This run uses the IHP SG13G2 PDK with a modified .lib file. The gates' delay, capacitance and power values were changed, so the results differ from those of the original IHP SG13G2. The other PDK files (.lef, .gds, wire RC) are unchanged.

File: src/rtl/fetch_stage.sv
// fetch_stage: instruction fetch stage of the 16-bit pipelined CPU.
// Holds the PC, drives the instruction memory word address and fills the
// IF/ID pipeline register. Arbitrates boot, redirect, structural conflict
// and hazard stall events.
// Optional feature macro: FETCH_DELAY_SLOT_EN (one architectural delay slot
// after a taken branch/jump). Undefined: redirects squash the fetch slot.
module fetch_stage #(
    parameter logic [15:0] RESET_PC  = 16'h0000,
    parameter logic [15:0] NOP_INSTR = 16'h0800
) (
    input  logic        CLK,
    input  logic        RST,
    input  logic        stall,
    input  logic        mem_conflict,
    input  logic        redirect,
    input  logic [15:0] redirect_pc,
    output logic [15:0] fetch_addr,
    input  logic [15:0] fetch_instr,
    output logic [15:0] id_instr,
    output logic [15:0] id_pc_plus1,
    output logic        id_valid
);

    typedef enum logic [1:0] {
        BOOT = 2'd0,
        RUN  = 2'd1,
        PEND = 2'd2
    } state_e;

    state_e      state, state_next;
    logic [15:0] pc, pc_next;
    logic [15:0] pc_plus1;
    logic [15:0] instr_next;
    logic [15:0] pc_plus1_next;
    logic        valid_next;

`ifdef FETCH_DELAY_SLOT_EN
    logic [15:0] target, target_next;
`endif

    // Address wraps modulo 2^16 without any flag.
    assign pc_plus1   = pc + 16'd1;
    assign fetch_addr = pc;

    // Next-state and next-register decode, priority: redirect, conflict, stall.
    always_comb begin
        // NOTE: every combinational output gets a default first, so no path
        // through the case/if tree can leave one unassigned and infer a latch.
        state_next    = state;
        pc_next       = pc;
        instr_next    = id_instr;
        pc_plus1_next = id_pc_plus1;
        valid_next    = id_valid;
`ifdef FETCH_DELAY_SLOT_EN
        target_next   = target;
`endif

        case (state)
            BOOT: begin
                // Memory output is not yet meaningful: insert a bubble.
                pc_next    = RESET_PC;
                instr_next = NOP_INSTR;
                valid_next = 1'b0;
                state_next = RUN;
            end

            RUN: begin
                if (redirect) begin
`ifdef FETCH_DELAY_SLOT_EN
                    if (mem_conflict) begin
                        // Delay slot not fetchable yet: park the target.
                        target_next = redirect_pc;
                        instr_next  = NOP_INSTR;
                        valid_next  = 1'b0;
                        state_next  = PEND;
                    end else begin
                        pc_next = redirect_pc;
                        if (!stall) begin
                            instr_next    = fetch_instr;
                            pc_plus1_next = pc_plus1;
                            valid_next    = 1'b1;
                        end
                    end
`else
                    // Squash whatever was fetched behind the branch.
                    pc_next    = redirect_pc;
                    instr_next = NOP_INSTR;
                    valid_next = 1'b0;
`endif
                end else if (mem_conflict) begin
                    // Fetch data is invalid; refetch the same PC next cycle.
                    if (!stall) begin
                        instr_next = NOP_INSTR;
                        valid_next = 1'b0;
                    end
                end else if (!stall) begin
                    pc_next       = pc_plus1;
                    instr_next    = fetch_instr;
                    pc_plus1_next = pc_plus1;
                    valid_next    = 1'b1;
                end
            end

`ifdef FETCH_DELAY_SLOT_EN
            PEND: begin
                // Further redirects are ignored until the delay slot issues.
                if (!mem_conflict && !stall) begin
                    instr_next    = fetch_instr;
                    pc_plus1_next = pc_plus1;
                    valid_next    = 1'b1;
                    pc_next       = target;
                    state_next    = RUN;
                end else if (!stall) begin
                    instr_next = NOP_INSTR;
                    valid_next = 1'b0;
                end
            end
`endif

            default: begin
                // Unreachable encodings recover into the normal flow.
                state_next = RUN;
            end
        endcase
    end

    // FSM state register.
    always_ff @(posedge CLK or negedge RST) begin
        // NOTE: sequential state uses non-blocking assignments so every
        // register samples the pre-edge values regardless of statement order.
        if (!RST) begin
            state <= BOOT;
        end else begin
            state <= state_next;
        end
    end

    // PC and IF/ID pipeline registers.
    always_ff @(posedge CLK or negedge RST) begin
        if (!RST) begin
            pc          <= RESET_PC;
            id_instr    <= NOP_INSTR;
            id_pc_plus1 <= 16'h0000;
            id_valid    <= 1'b0;
        end else begin
            pc          <= pc_next;
            id_instr    <= instr_next;
            id_pc_plus1 <= pc_plus1_next;
            id_valid    <= valid_next;
        end
    end

`ifdef FETCH_DELAY_SLOT_EN
    // Latched branch target while a redirect waits out a memory conflict.
    always_ff @(posedge CLK or negedge RST) begin
        if (!RST) begin
            target <= 16'h0000;
        end else begin
            target <= target_next;
        end
    end
`endif

endmodule
File: config.mk
export PLATFORM = ihp-sg13g2
export DESIGN_NAME = fetch_stage
export DESIGN_NICKNAME = d
export VERILOG_FILES = /design/src/rtl/fetch_stage.sv
export SDC_FILE = /design/constraint.sdc
export NUM_CORES = 1
export LEC_CHECK = 0
export ABC_AREA = 1
export BUFFER_PORTS_ARGS = -buffer_cell sg13g2_buf_2
export CORE_AREA = 25 25 158 161
export CTS_CLUSTER_SIZE = 4
export DETAILED_ROUTE_END_ITERATION = 8
export DIE_AREA = 0 0 183 186
export LIB_FILES = /design/modified/sg13g2_stdcell_typ_1p20V_25C.lib
export PLACE_DENSITY = 0.46
export SLEW_MARGIN = 20
export SYNTH_ARGS = -nofsm -noshare
export SYNTH_HDL_FRONTEND = slang
export SYNTH_SLANG_ARGS = --single-unit
File: constraint.sdc
create_clock -name CLK -period 2.2 [get_ports CLK]
set_clock_uncertainty 0.2 [all_clocks]
set_input_delay 0.11 -clock CLK [delete_from_list [all_inputs] [get_ports CLK]]
set_output_delay 0.11 -clock CLK [all_outputs]
set_load 0.005 [all_outputs]
File: ihp-sg13g2_excerpts/config.mk
# Some lines of ihp-sg13g2/config.mk
# The design's config.mk overrides what is set with ?=.
export DONT_USE_CELLS += \
sg13g2_lgcp_1 \
sg13g2_sighold \
sg13g2_slgcp_1 \
sg13g2_dfrbp_2
export CORE_MARGIN ?= 17.5
export PLACE_DENSITY ?= 0.65
export MIN_ROUTING_LAYER    ?= Metal2
export MAX_ROUTING_LAYER    ?= Metal5
File: ihp-sg13g2_excerpts/tech.lef
# Some lines of ihp-sg13g2/lef/sg13g2_tech.lef
LAYER Metal1
  TYPE ROUTING ;
  DIRECTION HORIZONTAL ;
  PITCH 0.42 ;
  WIDTH 0.16 ;
END Metal1
LAYER Metal2
  TYPE ROUTING ;
  DIRECTION VERTICAL ;
  PITCH 0.48 ;
  WIDTH 0.20 ;
END Metal2
LAYER Metal3
  TYPE ROUTING ;
  DIRECTION HORIZONTAL ;
  PITCH 0.42 ;
  WIDTH 0.20 ;
END Metal3
LAYER Metal4
  TYPE ROUTING ;
  DIRECTION VERTICAL ;
  PITCH 0.48 ;
  WIDTH 0.20 ;
END Metal4
LAYER Metal5
  TYPE ROUTING ;
  DIRECTION HORIZONTAL ;
  PITCH 0.42 ;
  WIDTH 0.20 ;
END Metal5
# Some lines of ihp-sg13g2/lef/sg13g2_stdcell.lef
SITE CoreSite
  CLASS CORE ;
  SIZE 0.48 BY 3.78 ;
END CoreSite
File: ihp-sg13g2_excerpts/setRC.tcl
# Some lines of ihp-sg13g2/setRC.tcl
# kohm/um and pF/um, for estimates until the routed wires are extracted.
set_layer_rc -layer Metal2 -resistance 2.53519E-03 -capacitance 1.69121E-04
set_layer_rc -layer Metal3 -resistance 1.54329E-03 -capacitance 1.82832E-04
set_layer_rc -layer Metal4 -resistance 6.31424E-04 -capacitance 1.66454E-04
set_layer_rc -layer Metal5 -resistance 6.84051E-04 -capacitance 8.57431E-05
set_wire_rc -signal -resistance 2.07259E-03 -capacitance 1.73072E-04
set_wire_rc -clock -resistance 2.48603E-03 -capacitance 1.44812E-04
File: ihp-sg13g2_excerpts/modified/cells.lib
/* modified .lib (not the original values) */
/* An excerpt, not the whole library; the values are the modified ones that the flow read. Cells:
   for some kinds of gate, the type with the most total area after synthesis of run 1. Some cells of
   the worst setup path after synthesis of run 1 are included. Some of that path's arcs have their
   delay table, with only the index points near the path's slews and loads. Further tables are
   examples, with their first few index points only. Everything else is left out. */
/* /design/modified/sg13g2_stdcell_typ_1p20V_25C.lib (modified) */
library (sg13g2_stdcell_typ_1p20V_25C) {
  delay_model : table_lookup;
  capacitive_load_unit (1,pf);
  leakage_power_unit : "1pW";
  time_unit : "1ns";
  voltage_unit : "1V";
  nom_voltage : 1.2;
  power_lut_template (POWER_7x7ds1) {
    variable_1 : input_transition_time;
    variable_2 : total_output_net_capacitance;
  }
  lu_table_template (TIMING_DELAY_7x7ds1) {
    variable_1 : input_net_transition;
    variable_2 : total_output_net_capacitance;
  }
  power_lut_template (passive_POWER_7x1ds1) {
    variable_1 : input_transition_time;
  }
  cell (sg13g2_a21oi_1) {
    area : 9.072;
    cell_leakage_power : 147.675;
    pin (Y) {
      direction : "output";
      function : "!((A1*A2)+B1)";
      timing () {
        related_pin : "A1";
        timing_sense : negative_unate;
        timing_type : combinational;
        cell_rise (TIMING_DELAY_7x7ds1) {
          index_1 ("0.0186, 0.0966, 0.174");
          index_2 ("0.001, 0.0234, 0.039");
          values ( \
            "0.0586378, 0.223379, 0.33592", \
            "0.0908097, 0.263952, 0.377024", \
            "0.108421, 0.298065, 0.412575" \
          );
        }
      }
    }
    pin (A1) {
      direction : "input";
      capacitance : 0.0022303;
    }
    pin (A2) {
      direction : "input";
      capacitance : 0.00225662;
    }
    pin (B1) {
      direction : "input";
      capacitance : 0.00212993;
    }
  }
  cell (sg13g2_buf_1) {
    area : 7.2576;
    cell_leakage_power : 191.952;
    pin (X) {
      direction : "output";
      function : "A";
      timing () {
        related_pin : "A";
        timing_sense : positive_unate;
        timing_type : combinational;
        cell_rise (TIMING_DELAY_7x7ds1) {
          index_1 ("0.0186, 0.0966, 0.174");
          index_2 ("0.001, 0.0234");
          values ( \
            "0.057653, 0.133765", \
            "0.0962502, 0.173104", \
            "0.120394, 0.198104" \
          );
        }
      }
    }
    pin (A) {
      direction : "input";
      capacitance : 0.00208232;
    }
  }
  cell (sg13g2_dfrbpq_1) {
    area : 48.9888;
    cell_leakage_power : 648.355;
    pin (Q) {
      direction : "output";
      function : "IQ";
      timing () {
        related_pin : "CLK";
        timing_sense : non_unate;
        timing_type : rising_edge;
        cell_rise (TIMING_DELAY_7x7ds1) {
          index_1 ("0.0186, 0.0966");
          index_2 ("0.001, 0.0234, 0.039, 0.0648");
          values ( \
            "0.24541, 0.347843, 0.415849, 0.528685", \
            "0.304396, 0.407732, 0.47592, 0.588194" \
          );
        }
      }
    }
    pin (CLK) {
      direction : "input";
      capacitance : 0.00193878;
      internal_power () {
        rise_power (passive_POWER_7x1ds1) {
          index_1 ("0.0186, 0.0966");
          values ( \
            "0.00972118, 0.00938124" \
          );
        }
      }
    }
    pin (D) {
      direction : "input";
      capacitance : 0.000993734;
    }
    pin (RESET_B) {
      direction : "input";
      capacitance : 0.00356066;
    }
    ff (IQ,IQN) {
      clear : "RESET_B'";
      clocked_on : "CLK";
      next_state : "D";
    }
  }
  cell (sg13g2_inv_1) {
    area : 5.4432;
    cell_leakage_power : 61.1131;
    pin (Y) {
      direction : "output";
      function : "!(A)";
      timing () {
        related_pin : "A";
        timing_sense : negative_unate;
        timing_type : combinational;
        cell_rise (TIMING_DELAY_7x7ds1) {
          index_1 ("0.0186, 0.0966");
          index_2 ("0.001, 0.0234");
          values ( \
            "0.0316696, 0.130741", \
            "0.0613434, 0.196164" \
          );
        }
      }
      internal_power () {
        related_pin : "A";
        rise_power (POWER_7x7ds1) {
          index_1 ("0.0186, 0.0966, 0.174");
          index_2 ("0.001, 0.0234, 0.039");
          values ( \
            "0.000789552, 0.00101532, 0.00101221", \
            "0.000789318, 0.000889642, 0.000929505", \
            "0.000884728, 0.000860678, 0.000884759" \
          );
        }
      }
    }
    pin (A) {
      direction : "input";
      capacitance : 0.00229396;
    }
  }
  cell (sg13g2_mux2_1) {
    area : 18.144;
    cell_leakage_power : 391.679;
    pin (X) {
      direction : "output";
      function : "(!S*A0)+(S*A1)";
      timing () {
        related_pin : "A0";
        timing_sense : positive_unate;
        timing_type : combinational;
        cell_rise (TIMING_DELAY_7x7ds1) {
          index_1 ("0.0186, 0.0966");
          index_2 ("0.001, 0.0234");
          values ( \
            "0.0839835, 0.159055", \
            "0.121735, 0.19716" \
          );
        }
      }
    }
    pin (A0) {
      direction : "input";
      capacitance : 0.00247469;
    }
    pin (A1) {
      direction : "input";
      capacitance : 0.0025673;
    }
    pin (S) {
      direction : "input";
      capacitance : 0.00449478;
    }
  }
  cell (sg13g2_nand2_1) {
    area : 7.2576;
    cell_leakage_power : 81.2456;
    pin (Y) {
      direction : "output";
      function : "!(A*B)";
    }
    pin (A) {
      direction : "input";
      capacitance : 0.00303023;
    }
    pin (B) {
      direction : "input";
      capacitance : 0.00312703;
    }
  }
  cell (sg13g2_nand2_2) {
    area : 10.8864;
    pin (Y) {
      direction : "output";
      function : "!(A*B)";
      timing () {
        related_pin : "A";
        timing_sense : negative_unate;
        timing_type : combinational;
        cell_fall (TIMING_DELAY_7x7ds1) {
          index_1 ("0.0966, 0.174, 0.3294");
          index_2 ("0.001, 0.0468");
          values ( \
            "0.0793226, 0.276913", \
            "0.0985488, 0.335524", \
            "0.124427, 0.42774" \
          );
        }
      }
    }
    pin (A) {
      direction : "input";
      capacitance : 0.0058712;
    }
    pin (B) {
      direction : "input";
      capacitance : 0.00599879;
    }
  }
  cell (sg13g2_nand3_1) {
    area : 9.072;
    pin (Y) {
      direction : "output";
      function : "!(A*B*C)";
      timing () {
        related_pin : "A";
        timing_sense : negative_unate;
        timing_type : combinational;
        cell_fall (TIMING_DELAY_7x7ds1) {
          index_1 ("0.174, 0.3294");
          index_2 ("0.001, 0.0234");
          values ( \
            "0.139582, 0.411296", \
            "0.176278, 0.507267" \
          );
        }
      }
    }
    pin (A) {
      direction : "input";
      capacitance : 0.00302376;
    }
    pin (B) {
      direction : "input";
      capacitance : 0.00315996;
    }
    pin (C) {
      direction : "input";
      capacitance : 0.00312813;
    }
  }
  cell (sg13g2_nor2_1) {
    area : 7.2576;
    cell_leakage_power : 77.9481;
    pin (Y) {
      direction : "output";
      function : "!(A+B)";
    }
    pin (A) {
      direction : "input";
      capacitance : 0.00279743;
    }
    pin (B) {
      direction : "input";
      capacitance : 0.00268554;
    }
  }
  cell (sg13g2_nor3_1) {
    area : 9.072;
    pin (Y) {
      direction : "output";
      function : "!(A+B+C)";
      timing () {
        related_pin : "C";
        timing_sense : negative_unate;
        timing_type : combinational;
        cell_fall (TIMING_DELAY_7x7ds1) {
          index_1 ("0.0186, 0.0966");
          index_2 ("0.001, 0.0234, 0.039");
          values ( \
            "0.0276824, 0.0850361, 0.123554", \
            "0.0550111, 0.138554, 0.180585" \
          );
        }
      }
    }
    pin (A) {
      direction : "input";
      capacitance : 0.0027701;
    }
    pin (B) {
      direction : "input";
      capacitance : 0.00278048;
    }
    pin (C) {
      direction : "input";
      capacitance : 0.00266686;
    }
  }
  cell (sg13g2_nor3_2) {
    area : 16.3296;
    pin (Y) {
      direction : "output";
      function : "!(A+B+C)";
      timing () {
        related_pin : "C";
        timing_sense : negative_unate;
        timing_type : combinational;
        cell_rise (TIMING_DELAY_7x7ds1) {
          index_1 ("0.0186, 0.0966, 0.174");
          index_2 ("0.001, 0.0468");
          values ( \
            "0.0537056, 0.29409", \
            "0.0806518, 0.328093", \
            "0.0971977, 0.3636" \
          );
        }
      }
    }
    pin (A) {
      direction : "input";
      capacitance : 0.00529891;
    }
    pin (B) {
      direction : "input";
      capacitance : 0.00529166;
    }
    pin (C) {
      direction : "input";
      capacitance : 0.0051261;
    }
  }
  cell (sg13g2_nor4_2) {
    area : 21.7728;
    pin (Y) {
      direction : "output";
      function : "!(A+B+C+D)";
      timing () {
        related_pin : "D";
        timing_sense : negative_unate;
        timing_type : combinational;
        cell_rise (TIMING_DELAY_7x7ds1) {
          index_1 ("0.0186, 0.0966, 0.174, 0.3294, 0.6408");
          index_2 ("0.001, 0.0468");
          values ( \
            "0.0722284, 0.3943", \
            "0.100383, 0.424016", \
            "0.121116, 0.45569", \
            "0.150114, 0.522452", \
            "0.192677, 0.641816" \
          );
        }
      }
    }
    pin (A) {
      direction : "input";
      capacitance : 0.00529817;
    }
    pin (B) {
      direction : "input";
      capacitance : 0.00525979;
    }
    pin (C) {
      direction : "input";
      capacitance : 0.0052183;
    }
    pin (D) {
      direction : "input";
      capacitance : 0.00509125;
    }
  }
  cell (sg13g2_o21ai_1) {
    area : 9.072;
    cell_leakage_power : 163.366;
    pin (Y) {
      direction : "output";
      function : "!((A1+A2)*B1)";
      timing () {
        related_pin : "A2";
        timing_sense : negative_unate;
        timing_type : combinational;
        cell_rise (TIMING_DELAY_7x7ds1) {
          index_1 ("0.0186, 0.0966");
          index_2 ("0.001, 0.0234");
          values ( \
            "0.0561444, 0.207709", \
            "0.0843815, 0.241912" \
          );
        }
      }
      internal_power () {
        related_pin : "B1";
        rise_power (POWER_7x7ds1) {
          index_1 ("0.0186, 0.0966");
          index_2 ("0.001, 0.0234");
          values ( \
            "0.00131187, 0.00170969", \
            "0.00119306, 0.00152686" \
          );
        }
      }
    }
    pin (A1) {
      direction : "input";
      capacitance : 0.00337155;
    }
    pin (A2) {
      direction : "input";
      capacitance : 0.0033406;
    }
    pin (B1) {
      direction : "input";
      capacitance : 0.00320963;
    }
  }
  cell (sg13g2_tiehi) {
    area : 7.2576;
    cell_leakage_power : 115.552;
    pin (L_HI) {
      direction : "output";
      function : "1";
    }
  }
  cell (sg13g2_xnor2_1) {
    area : 14.5152;
    cell_leakage_power : 241.511;
    pin (Y) {
      direction : "output";
      function : "!(A^B)";
      timing () {
        related_pin : "A";
        timing_sense : non_unate;
        timing_type : combinational;
        cell_rise (TIMING_DELAY_7x7ds1) {
          index_1 ("0.0186, 0.0966");
          index_2 ("0.001, 0.0234");
          values ( \
            "0.0815942, 0.279622", \
            "0.122907, 0.327875" \
          );
        }
      }
    }
    pin (A) {
      direction : "input";
      capacitance : 0.00590288;
    }
    pin (B) {
      direction : "input";
      capacitance : 0.00534273;
    }
  }
}
The following results are with the modified .lib, not the original.
### Word-level counts from Yosys, hierarchy flattened

Cells that the tools add are included.

| storage, ports and cells | value |
|---|---|
| register bits | 50 |
| input port bits | 37 |
| output and inout port bits | 49 |
| word-level logic and storage cells | 30 |

| cells by class | value |
|---|---|
| add/sub/neg operators | 1 |
| equal/unequal tests | 2 |
| mux-type cells | 14 |
| bitwise operators | 3 |
| reductions and logical operators | 5 |

Operators with widths:

| cell | count |
|---|---|
| $mux W16 | 7 |
| $pmux W16 S2 | 2 |
| $add A16 B1 Y16 const B | 1 |
| $ne A3 B3 Y1 const B | 2 |
| $mux W1 | 4 |
| $reduce_and A4 Y1 | 1 |
| $not A1 Y1 | 3 |
| $reduce_and A3 Y1 | 1 |
| $logic_not A2 Y1 | 1 |
| $pmux W1 S2 | 1 |
| $reduce_and A2 Y1 | 1 |
| $reduce_bool A2 Y1 | 1 |

### Longest topological paths before layout

Gate-level depths: netlist of run 1.

| logic depth | value |
|---|---|
| word-level depth | 5 |
| depth in mapped cells | 10 |
| depth with buffers taken out | 10 |

### Worst setup path after synthesis of run 1

Ideal clock, no wire load.

| timing path | value |
|---|---|
| path type | register to register |
| from | register pc[0] (netlist: fetch_addr[0]) |
| to | register pc[15] (netlist: fetch_addr[15]) |
| library setup time | 196 ps |
| arrival | 2007 ps |
| data required time | 1804 ps |
| path slack | -204 ps |
| cell stages (with the launch flop) | 11 |
| buffers on the path | 0 |
| path through | dfrbpq_1 > nand2_2 > nor4_2 > nand3_1 > nor4_2 > nand2_2 > nor3_2 > nand2_2 > nor3_2 > nor3_1 > o21ai_1 |

| on the way | value |
|---|---|
| cells in the longest elaborated chain, start to end | 5 |

RTL lines:

| what | RTL line | source |
|---|---|---|
| from (decl) | 31 | `logic [15:0] pc, pc_next;` |
| from (signal assigned) | 146 | `pc <= pc_next;` |
| $add A16 B1 Y16 | 42 | `assign pc_plus1 = pc + 16'd1;` |
| $mux W16 | 96 | `end else if (!stall) begin` |
| $mux W16 | 90 | `end else if (mem_conflict) begin` |
| $mux W16 | 68 | `if (redirect) begin` |
| $pmux W16 S2 | 58 | `case (state)` |

Every way passes these cells. The select of a mux whose other input is x is not followed.
A chain may end at the register's enable or synchronous reset.

### Worst setup path in the final report of run 1

| timing path | value |
|---|---|
| from | register pc[2] (netlist: fetch_addr[2]) |
| to | register pc[13] (netlist: fetch_addr[13]) |

The elaborated chain is that of the path after synthesis.

### Cells and area after synthesis of run 1, for the excerpt's cell types

Instances and area:

| library cell | count | total area (µm²) |
|---|---|---|
| dfrbpq_1 | 50 | 2449.4 |
| o21ai_1 | 50 | 453.6 |
| inv_1 | 54 | 293.9 |
| mux2_1 | 13 | 235.9 |
| a21oi_1 | 20 | 181.4 |
| nand2_1 | 19 | 137.9 |
| xnor2_1 | 6 | 87.1 |
| nor2_1 | 11 | 79.8 |
| buf_1 | 10 | 72.6 |
| nor4_2 | 3 | 65.3 |
| nor3_1 | 5 | 45.4 |
| nand2_2 | 3 | 32.7 |
| nor3_2 | 2 | 32.7 |
| nand3_1 | 1 | 9.1 |
| tiehi | 1 | 7.3 |
| types not in the excerpt (6) | 11 | 123.4 |
| total | 259 | 4307.4 |

### Cell delays on the worst setup path before layout of run 1

Ideal clock, no wire load.

| launch | value |
|---|---|
| path type | register to register |
| clock arrival at the launching flip-flop | 0.0000 ns |

Arc by arc:

| library cell | arc | edge in and out | input slew (ns) | fanout | load capacitance (pF) | arc delay (ns) | arrival at the output (ns) |
|---|---|---|---|---|---|---|---|
| dfrbpq_1 | CLK to Q | rise to rise | 0.0000 | 6 | 0.0254 | 0.3424 | 0.3424 |
| nand2_2 | A to Y | rise to fall | 0.1746 | 4 | 0.0160 | 0.1763 | 0.5187 |
| nor4_2 | D to Y | fall to rise | 0.1364 | 4 | 0.0134 | 0.2002 | 0.7189 |
| nand3_1 | A to Y | rise to fall | 0.2124 | 4 | 0.0149 | 0.3265 | 1.0454 |
| nor4_2 | D to Y | fall to rise | 0.2781 | 3 | 0.0141 | 0.2435 | 1.2890 |
| nand2_2 | A to Y | rise to fall | 0.2395 | 4 | 0.0184 | 0.2099 | 1.4989 |
| nor3_2 | C to Y | fall to rise | 0.1638 | 3 | 0.0115 | 0.1554 | 1.6543 |
| nand2_2 | A to Y | rise to fall | 0.1468 | 2 | 0.0076 | 0.1239 | 1.7782 |
| nor3_2 | C to Y | fall to rise | 0.0919 | 2 | 0.0055 | 0.1032 | 1.8813 |
| nor3_1 | C to Y | rise to fall | 0.0949 | 1 | 0.0032 | 0.0624 | 1.9437 |
| o21ai_1 | A2 to Y | fall to rise | 0.0396 | 1 | 0.0010 | 0.0637 | 2.0074 |

| at the end point | value |
|---|---|
| arrival | 2.0074 ns |
| data required time | 1.8039 ns |
| path slack | -0.2035 ns |

The following results are with the modified .lib, not the original.
==> run metrics, run 1 <==
status complete, no violations; setup violators final 0; commonest non-fill, non-tap cells in the layout buf_2, inv_1, buf_1, o21ai_1, dfrbpq_1; Final Wtd Congestion 0.552; Post-Syn Nets just under 300; clk buf depth 2; initial antenna violation count 0; drt pass-1 iters 4; clock transition at the registers of the reported paths 50 ps; max-fanout violation count 0; static leakage about 1400 nW; H-tree depth 3; total of max-cap violations 0; worst slew pin tran 433 ps; cell row count 35; fill count 1184; PwrDens 291 mW/mm^2; fin. max-slew vios 0; fin cells 433; Num CTS Buffers 9; post-synthesis mux area share between 5 and 6%; xor and xnor area share after synthesis 2.36%; CTS root buf buf_4; Data arrival, critical path around 2100 ps; antenna cells 0; CP startpoint kind flop; GRT overflow 0; FMAX approximately 460 MHz; PortBufs 85; CTS tree done; Vert. Die Dim 186 um; cell family with most CP delay simple AND/OR/NAND/NOR gates; Tap Cells 0; core area 0.0175 sq mm; register area share after synthesis 56.9%; post-route minimum period between 2000 and 2500 ps; boundary pin count 86; commonest non-fill, non-tap cell in the layout buf_2; area grow syn2layout 43.0%; CP Max Fanout 4; insertion delay to the later sink of the worst-skew pair 270 ps; final WL 11000 um; Max stage delay cell, worst path dfrbpq_2; Buf/Inv on CP 3; Cells after Synth around 260; number of global-route vias before repair 2472; worst-path cell chain inv_4 > nor4_2 > nand3_1 > nor4_2 > nand2_2 > buf_1 > nor4_2 > buf_1 > nor2_2 > o21ai_1 > o21ai_1; Setup CP Type reg2reg; gr usage total 4.44%; VDD IR max 3110 uV; pin count of the biggest net entering global routing 9; DRC Markers 0; Required @ worst endpoint 2080 ps; cell taking the most area after synthesis dfrbpq_1; hold slack final 10.3 ps; YS warnings 1; vias post-DR 2220; Die Width 183 um; flops & latches, synth 50; Synth top area share between 50% and 60%; crit-path most repeated cell nor4_2; crit end category flop; CTS sink cnt 50; Final nets between 400 and 500; Final Cycle Share 99.9%; CP max stage delay 320 ps; initial core utilization 24.6%; Mapped Area 0.00431 sq mm; largest family of logic cells by synthesized area compound AO/OA/AOI/OAI gates; syn_area_per_cell 16.6 sq um; hpwl dp ~8500 um; Synth area leaders dfrbpq_1, o21ai_1, inv_1; share of cells above drive strength 1 28.6%; Final Hold Viols 0; Avg WL per Cell roughly 26 um; max_slew headroom 82.7%; synth unique cells 21; count of placed standard cells including taps 361; RSZ-0062 raised after global routing true; first-pass GRT wire length 16600 um; number of vias per cell 5.13; simple-gate share of the synthesized area 10.7%; compound-gate portion of the synthesized area around 15%; initial detailed-routing violation count 60; Die ar. 0.0340 sq mm; DRT antenna net count 0; hold crit path type in2reg
through the flow:
stage / setup TNS (ps) / utilization, % / power, mW / worst slack (ps) / cell area [sq um]
floorplan: -591 / - / 1.31 / -132 / 4310
global placement: -62.7 / 29.7 / 1.45 / -33.9 / 5210
detailed placement: -367 / 29.7 / 1.45 / -121 / 5210
CTS: -152 / 35.1 / 1.82 / -50.2 / 6150
global route: -1050 / 35.2 / 1.89 / -177 / 6160
finish: 0 / 35.2 / 1.79 / 3.07 / 6160
path summary, 6_finish.rpt:
path	startpoint	to	slack, ps	cells past startpoint
worst max-delay path	fetch_addr[2]	fetch_addr[13]	3	11
worst min-delay path	redirect	fetch_addr[14]	10	4
worst max register to register	fetch_addr[2]	fetch_addr[13]	3	11
worst min register to register	id_instr[6]	id_instr[6]	250	2
max in group asynchronous	RST	id_instr[12]	860	5
min in group asynchronous	RST	id_pc_plus1[12]	320	2
logic make-up after synthesis:
logic type      count (synthesis)
compound gates                 71
xor+xnor                        7
buf+inv                        67
flops                          50
mux                            13
other cells                     1
simple gates                   50
area by class of cell:
cell class,instances,area (sq um),share of cell area [%]
multi-input cells,141,1480,24.1
flip-flops and latches,50,2460,39.9
repair buffers,170,1720,27.9
tie cells,1,7.26,0.118
clock buffers,16,181,2.94
inverters,55,308,5.01
state kept, by name (all words and copies together) (netlist names):
signal       flops
state            1
fetch_addr      16
id_pc_plus1     16
id_valid         1
id_instr        16
timing repair:
action	CTS	global route
resized for setup	5	10
setup endpoints to repair	8	27
hold buffers	34	0
pin swaps	1	3
setup buffers	26	4
hold endpoints to repair	34	0
worst reg2reg max path, stage delays in order (launching register included):
cell and delay (ps):
dfrbpq_2 320, inv_4 60, nor4_2 200, nand3_1 240, nor4_2 200, nand2_2 170
buf_1 120, nor4_2 170, buf_1 140, nor2_2 50, o21ai_1 90, o21ai_1 60
synthesized netlist by cell type:
cell type,number
nor2b_1,5
o21ai_1,50
nand3b_1,1
nand2_2,3
nor3_1,5
mux2_1,13
nand3_1,1
dfrbpq_1,50
buf_1,10
inv_1,54
a21oi_2,1
a21oi_1,20
tiehi,1
xor2_1,1
nor4_2,3
buf_4,2
nor3_2,2
nor2_1,11
inv_2,1
xnor2_1,6
nand2_1,19
power breakdown:
group | internal [mW] | switching (mW)
Clock | 0.146 | 0.179
Combinational | 0.120 | 0.127
Sequential | 1.18 | 0.0336
metal layers:
| metal | track usage, % | routed length [um] | share of wire [%] | vias up |
|---|---|---|---|---|
| Metal4 | 0 | 11 | 0.10 | 0 |
| Metal3 | 8.26 | 5770 | 52 | 8 |
| Metal5 | 0 | 0 | 0 | - |
| Metal2 | 9.60 | 5260 | 48 | 1002 |
| Metal1 | - | - | - | 1210 |
(Power assumes the default switching activity.)
==> inputs of run 2 (changes only) <==
- REMOVE_ABC_BUFFERS: default -> 1
The following results are with the modified .lib, not the original.
==> run metrics, run 2 (synthesis results as in run 1) <==
status complete, no violations; Final Hold Viols 0; first-pass GRT wire length about 16000 um; max-fanout violation count 0; Die ar. approximately 0.034 sq mm; PwrDens 294 mW/mm^2; Clk pwr share roughly a fifth; pin count of the biggest net entering global routing 9; internal power roughly 1.4 mW; max_slew headroom 86.2%; initial antenna violation count 0; Required @ worst endpoint 2090 ps; CTS sink cnt 50; Avg WL per Cell between 20 and 30 um; post-route minimum period between 2000 and 2500 ps; RSZ-0062 raised after global routing true; H-tree depth 3; share of cells above drive strength 1 28.7%; number of vias per cell 5.15; CP startpoint kind flop; insertion delay to the later sink of the worst-skew pair 280 ps; Num CTS Buffers 9; Final Wtd Congestion approximately 0.53; Tap Cells 0; drt pass-1 iters 2; clk buf depth 2; CP Max Fanout 3; DRT antenna net count 0; CTS tree done; hold crit path type in2reg; Data arrival, critical path 2040 ps; initial core utilization 24.6%; final WL 11000 um; FMAX 465 MHz; Setup CP Type reg2reg; Final Cycle Share 97.7%; sequential share of power 67.8%; fin. max-slew vios 0; Vert. Die Dim between 150 and 200 um; antenna cells 0; Sw Pwr 0.350 mW; total of max-cap violations 0; setup violators final 0; Metal4 routed WL 24 um; commonest non-fill, non-tap cells in the layout buf_2, inv_1, o21ai_1, dfrbpq_1, buf_1; DRC Markers 0; Final nets 458; initial detailed-routing violation count 60; VDD IR max 1150 uV; boundary pin count 86; CTS root buf buf_4; clock transition at the registers of the reported paths about 60 ps; fin cells 425; Metal3 Wirelength 5090 um; fill count 1166; Comb pwr share 13.5%; area grow syn2layout 41.7%; number of global-route vias before repair around 2400; crit end category flop; gr usage total 4.43%; PortBufs 85; hpwl dp 8510 um; Sw Share 19.5%; commonest non-fill, non-tap cell in the layout buf_2; Metal2 Routed Length 5890 um; count of placed standard cells including taps 367; static leakage between 1000 and 1500 nW; vias post-DR approximately 2200; final core utilization roughly a third; GRT overflow 0; core area 0.0175 sq mm; worst slew pin tran 346 ps; cell row count 35; Die Width 183 um
## run 2: cell types whose count changed in the layout (fill, tap and decap cells not counted), sizes merged
cell         delta
buf             -9
dlygate4sd3     +1
## run 2: worst max-delay path, stage by stage (launching register included)
cell	delay [ps]
dfrbpq_2	310
nand2_2	110
nor4_2	160
nand3_1	240
nor4_2	210
nand2_2	180
nor3_2	140
nand2_2	140
nor3_2	130
nor3_1	70
o21ai_1	80
## run 2: path summary, 6_finish.rpt
kind | slack (ps) | cells past startpoint | end | start
max | 50 | 10 | fetch_addr[15] | fetch_addr[1]
min | 80 | 3 | fetch_addr[13] | mem_conflict
max reg2reg | 50 | 10 | fetch_addr[15] | fetch_addr[1]
min reg2reg | 250 | 2 | id_instr[3] | id_instr[3]
max in group asynchronous | 810 | 4 | id_instr[5] | RST
min in group asynchronous | 360 | 2 | id_pc_plus1[11] | RST
## run 2: repair_timing
item,in CTS,in global routing
setup buffers,2,6
setup endpoints to repair,6,11
hold endpoints to repair,38,0
pin swaps,1,1
gates resized for setup,0,17
hold buffers,35,0
## run 2: metrics by stage
step / hold slack (ps) / setup WS, ps / power [mW] / TNS (ps) / instance area [sq um]
2_1_floorplan: 10.8 / -417 / 1.30 / -12900 / 4210
3_3_place_gp: 99.4 / 80.1 / 1.44 / 0 / 5230
3_5_place_dp: 101 / 0.345 / 1.44 / 0 / 5230
4_1_cts: 79.2 / -17.1 / 1.82 / -29.7 / 5990
5_1_grt: 74.8 / -167 / 1.89 / -1070 / 6100
6_report: 81.8 / 49.5 / 1.79 / 0 / 6100
## run 2: power groups by stage
| stage | registers [mW] | logic (mW) | clock network (mW) |
|---|---|---|---|
| final | 1.22 | 0.242 | 0.336 |
| after global routing | 1.22 | 0.278 | 0.390 |
| after CTS | 1.21 | 0.245 | 0.356 |
| after detailed placement | 1.23 | 0.212 | 0 |
| after global placement | 1.23 | 0.215 | 0 |
| after floorplan | 1.23 | 0.0729 | 0 |
## run 2: cell type report
| type | instances | area, sq um | share of cell area, % |
|---|---|---|---|
| timing repair buffer | 163 | 1660 | 27.2 |
| inverter | 55 | 308 | 5.05 |
| clock buffer | 15 | 174 | 2.85 |
| multi-input combinational | 141 | 1500 | 24.6 |
| tie | 1 | 7.26 | 0.119 |
| sequential | 50 | 2450 | 40.2 |
## run 2: routing by layer
metal   global-route usage (%)  vias up  share of wire [%]
Metal5                       0        -                  0
Metal4                       0        0               0.22
Metal3                    7.48       13                 46
Metal2                    10.6      981                 54
Metal1                       -     1193                  -
==> inputs of run 3 (changes only) <==
- PLACE_DENSITY: 0.46 -> default
- PLACE_DENSITY_LB_ADDON: default -> 0.3
The following results are with the modified .lib, not the original.
==> run metrics, run 3 (synthesis results as in run 1) <==
status complete, no violations; Max stage delay cell, worst path dfrbpq_2; clk buf depth 2; crit-path most repeated cell nand2_2; final worst slack 25.2 ps; CP startpoint kind flop; Final Cycle Share 98.9%; DRT antenna net count 0; hold crit path type in2reg; Finished Cell Area 0.00609 sq mm; gr usage total 4.32%; antenna cells 0; pin count of the biggest net entering global routing 9; CP Max Fanout 3; setup violators final 0; Post-DP Area 0.00524 sq mm; Setup CP Type reg2reg; cell family with most CP delay simple AND/OR/NAND/NOR gates; DRC Markers 0; static leakage around 1400 nW; cell row count 35; drt pass-1 iters 4; final core utilization approximately a third; Avg WL per Cell around 25 um; boundary pin count between 80 and 90; vias post-DR approximately 2200; RSZ-0062 raised after global routing true; H-tree depth 3; max-fanout violation count 0; Die ar. 0.0340 sq mm; PwrDens 292 mW/mm^2; initial antenna violation count 0; insertion delay to the later sink of the worst-skew pair 270 ps; count of placed standard cells including taps between 300 and 400; FMAX 460 MHz; Buf/Inv on CP 1; hold path depth 4; Final Wtd Congestion roughly 0.52; CTS root buf buf_4; clock transition at the registers of the reported paths 50 ps; Vert. Die Dim ~190 um; worst-path cell chain nand2_2 > nor4_2 > nand3_1 > buf_2 > nor4_2 > nand2_2 > nor3_2 > nand2_2 > nor3_2 > nor3_1 > a21oi_1; number of global-route vias before repair 2348; final WL ~11000 um; initial detailed-routing violation count 73; R2R depth 11; Required @ worst endpoint 2080 ps; Tap Cells 0; first-pass GRT wire length 16100 um; post-route minimum period 2170 ps; TNS Setup 0 ps; Die Width 183 um; initial core utilization 24.6%; VDD IR max 1590 uV; Pwr Total approximately 1.8 mW; crit end category flop; core area 0.0175 sq mm; Crit path depth 11; fin cells 428; Data arrival, critical path 2050 ps; PortBufs 85; commonest non-fill, non-tap cells in the layout buf_2, inv_1, o21ai_1, buf_1, dfrbpq_1; GRT overflow 0; Num CTS Buffers 9; area grow syn2layout 41.5%; fin. max-slew vios 0; commonest non-fill, non-tap cell in the layout buf_2; Final nets 461; CTS tree done; CP max stage delay between 300 and 400 ps; total of max-cap violations 0; Final Hold Viols 0; pre-CTS setup slack -88.7 ps; number of vias per cell 5.03; CTS sink cnt 50; share of cells above drive strength 1 27.3%; hpwl dp 8600 um; hold slack final about 32 ps; max_slew headroom between 80% and 90%; worst slew pin tran 338 ps
## run 3: power by group
part | internal [mW] | total, mW | switching (mW)
Combinational | 0.117 | 0.240 | 0.123
Sequential | 1.18 | 1.22 | 0.0338
Clock | 0.142 | 0.318 | 0.174
Total | 1.44 | 1.78 | 0.331
## run 3: worst reg2reg max path: cells and delay by family (launching register included)
kind / cells / stage delay, ps
and+or+nand+nor: 9 / 1250
DFF: 1 / 310
buffers and inverters: 1 / 140
AOI/OAI and AO/OA: 1 / 70
## run 3: final timing paths
check                           slack [ps]           from              end
worst min register to register         250    id_instr[5]      id_instr[5]
worst max-delay path                    30  fetch_addr[1]  id_pc_plus1[15]
worst max register to register          30  fetch_addr[1]  id_pc_plus1[15]
max in group asynchronous              810            RST   id_pc_plus1[1]
min in group asynchronous              370            RST  id_pc_plus1[15]
worst min-delay path                    30       redirect         id_valid
## run 3: cell type report
cell class	count	area, sq um
Clock buffer	15	174
Fill cell	1181	11400
Inverter	55	312
Multi-Input combinational cell	141	1460
Sequential cell	50	2460
Tie cell	1	7.26
Timing Repair Buffer	166	1680
## run 3: repair_timing
item / CTS / global route
hold buffers: 35 / 0
setup buffers: 4 / 7
hold endpoints to repair: 35 / 0
endpoints found under the setup margin: 9 / 10
resized for setup: 4 / 8
## run 3: metal layers
layer	track usage [%]	routed length, um	up-vias
Metal1	-	-	1202
Metal2	10.3	5690	944
Metal3	7.31	5030	8
Metal4	0	15	0
Metal5	0	0	-
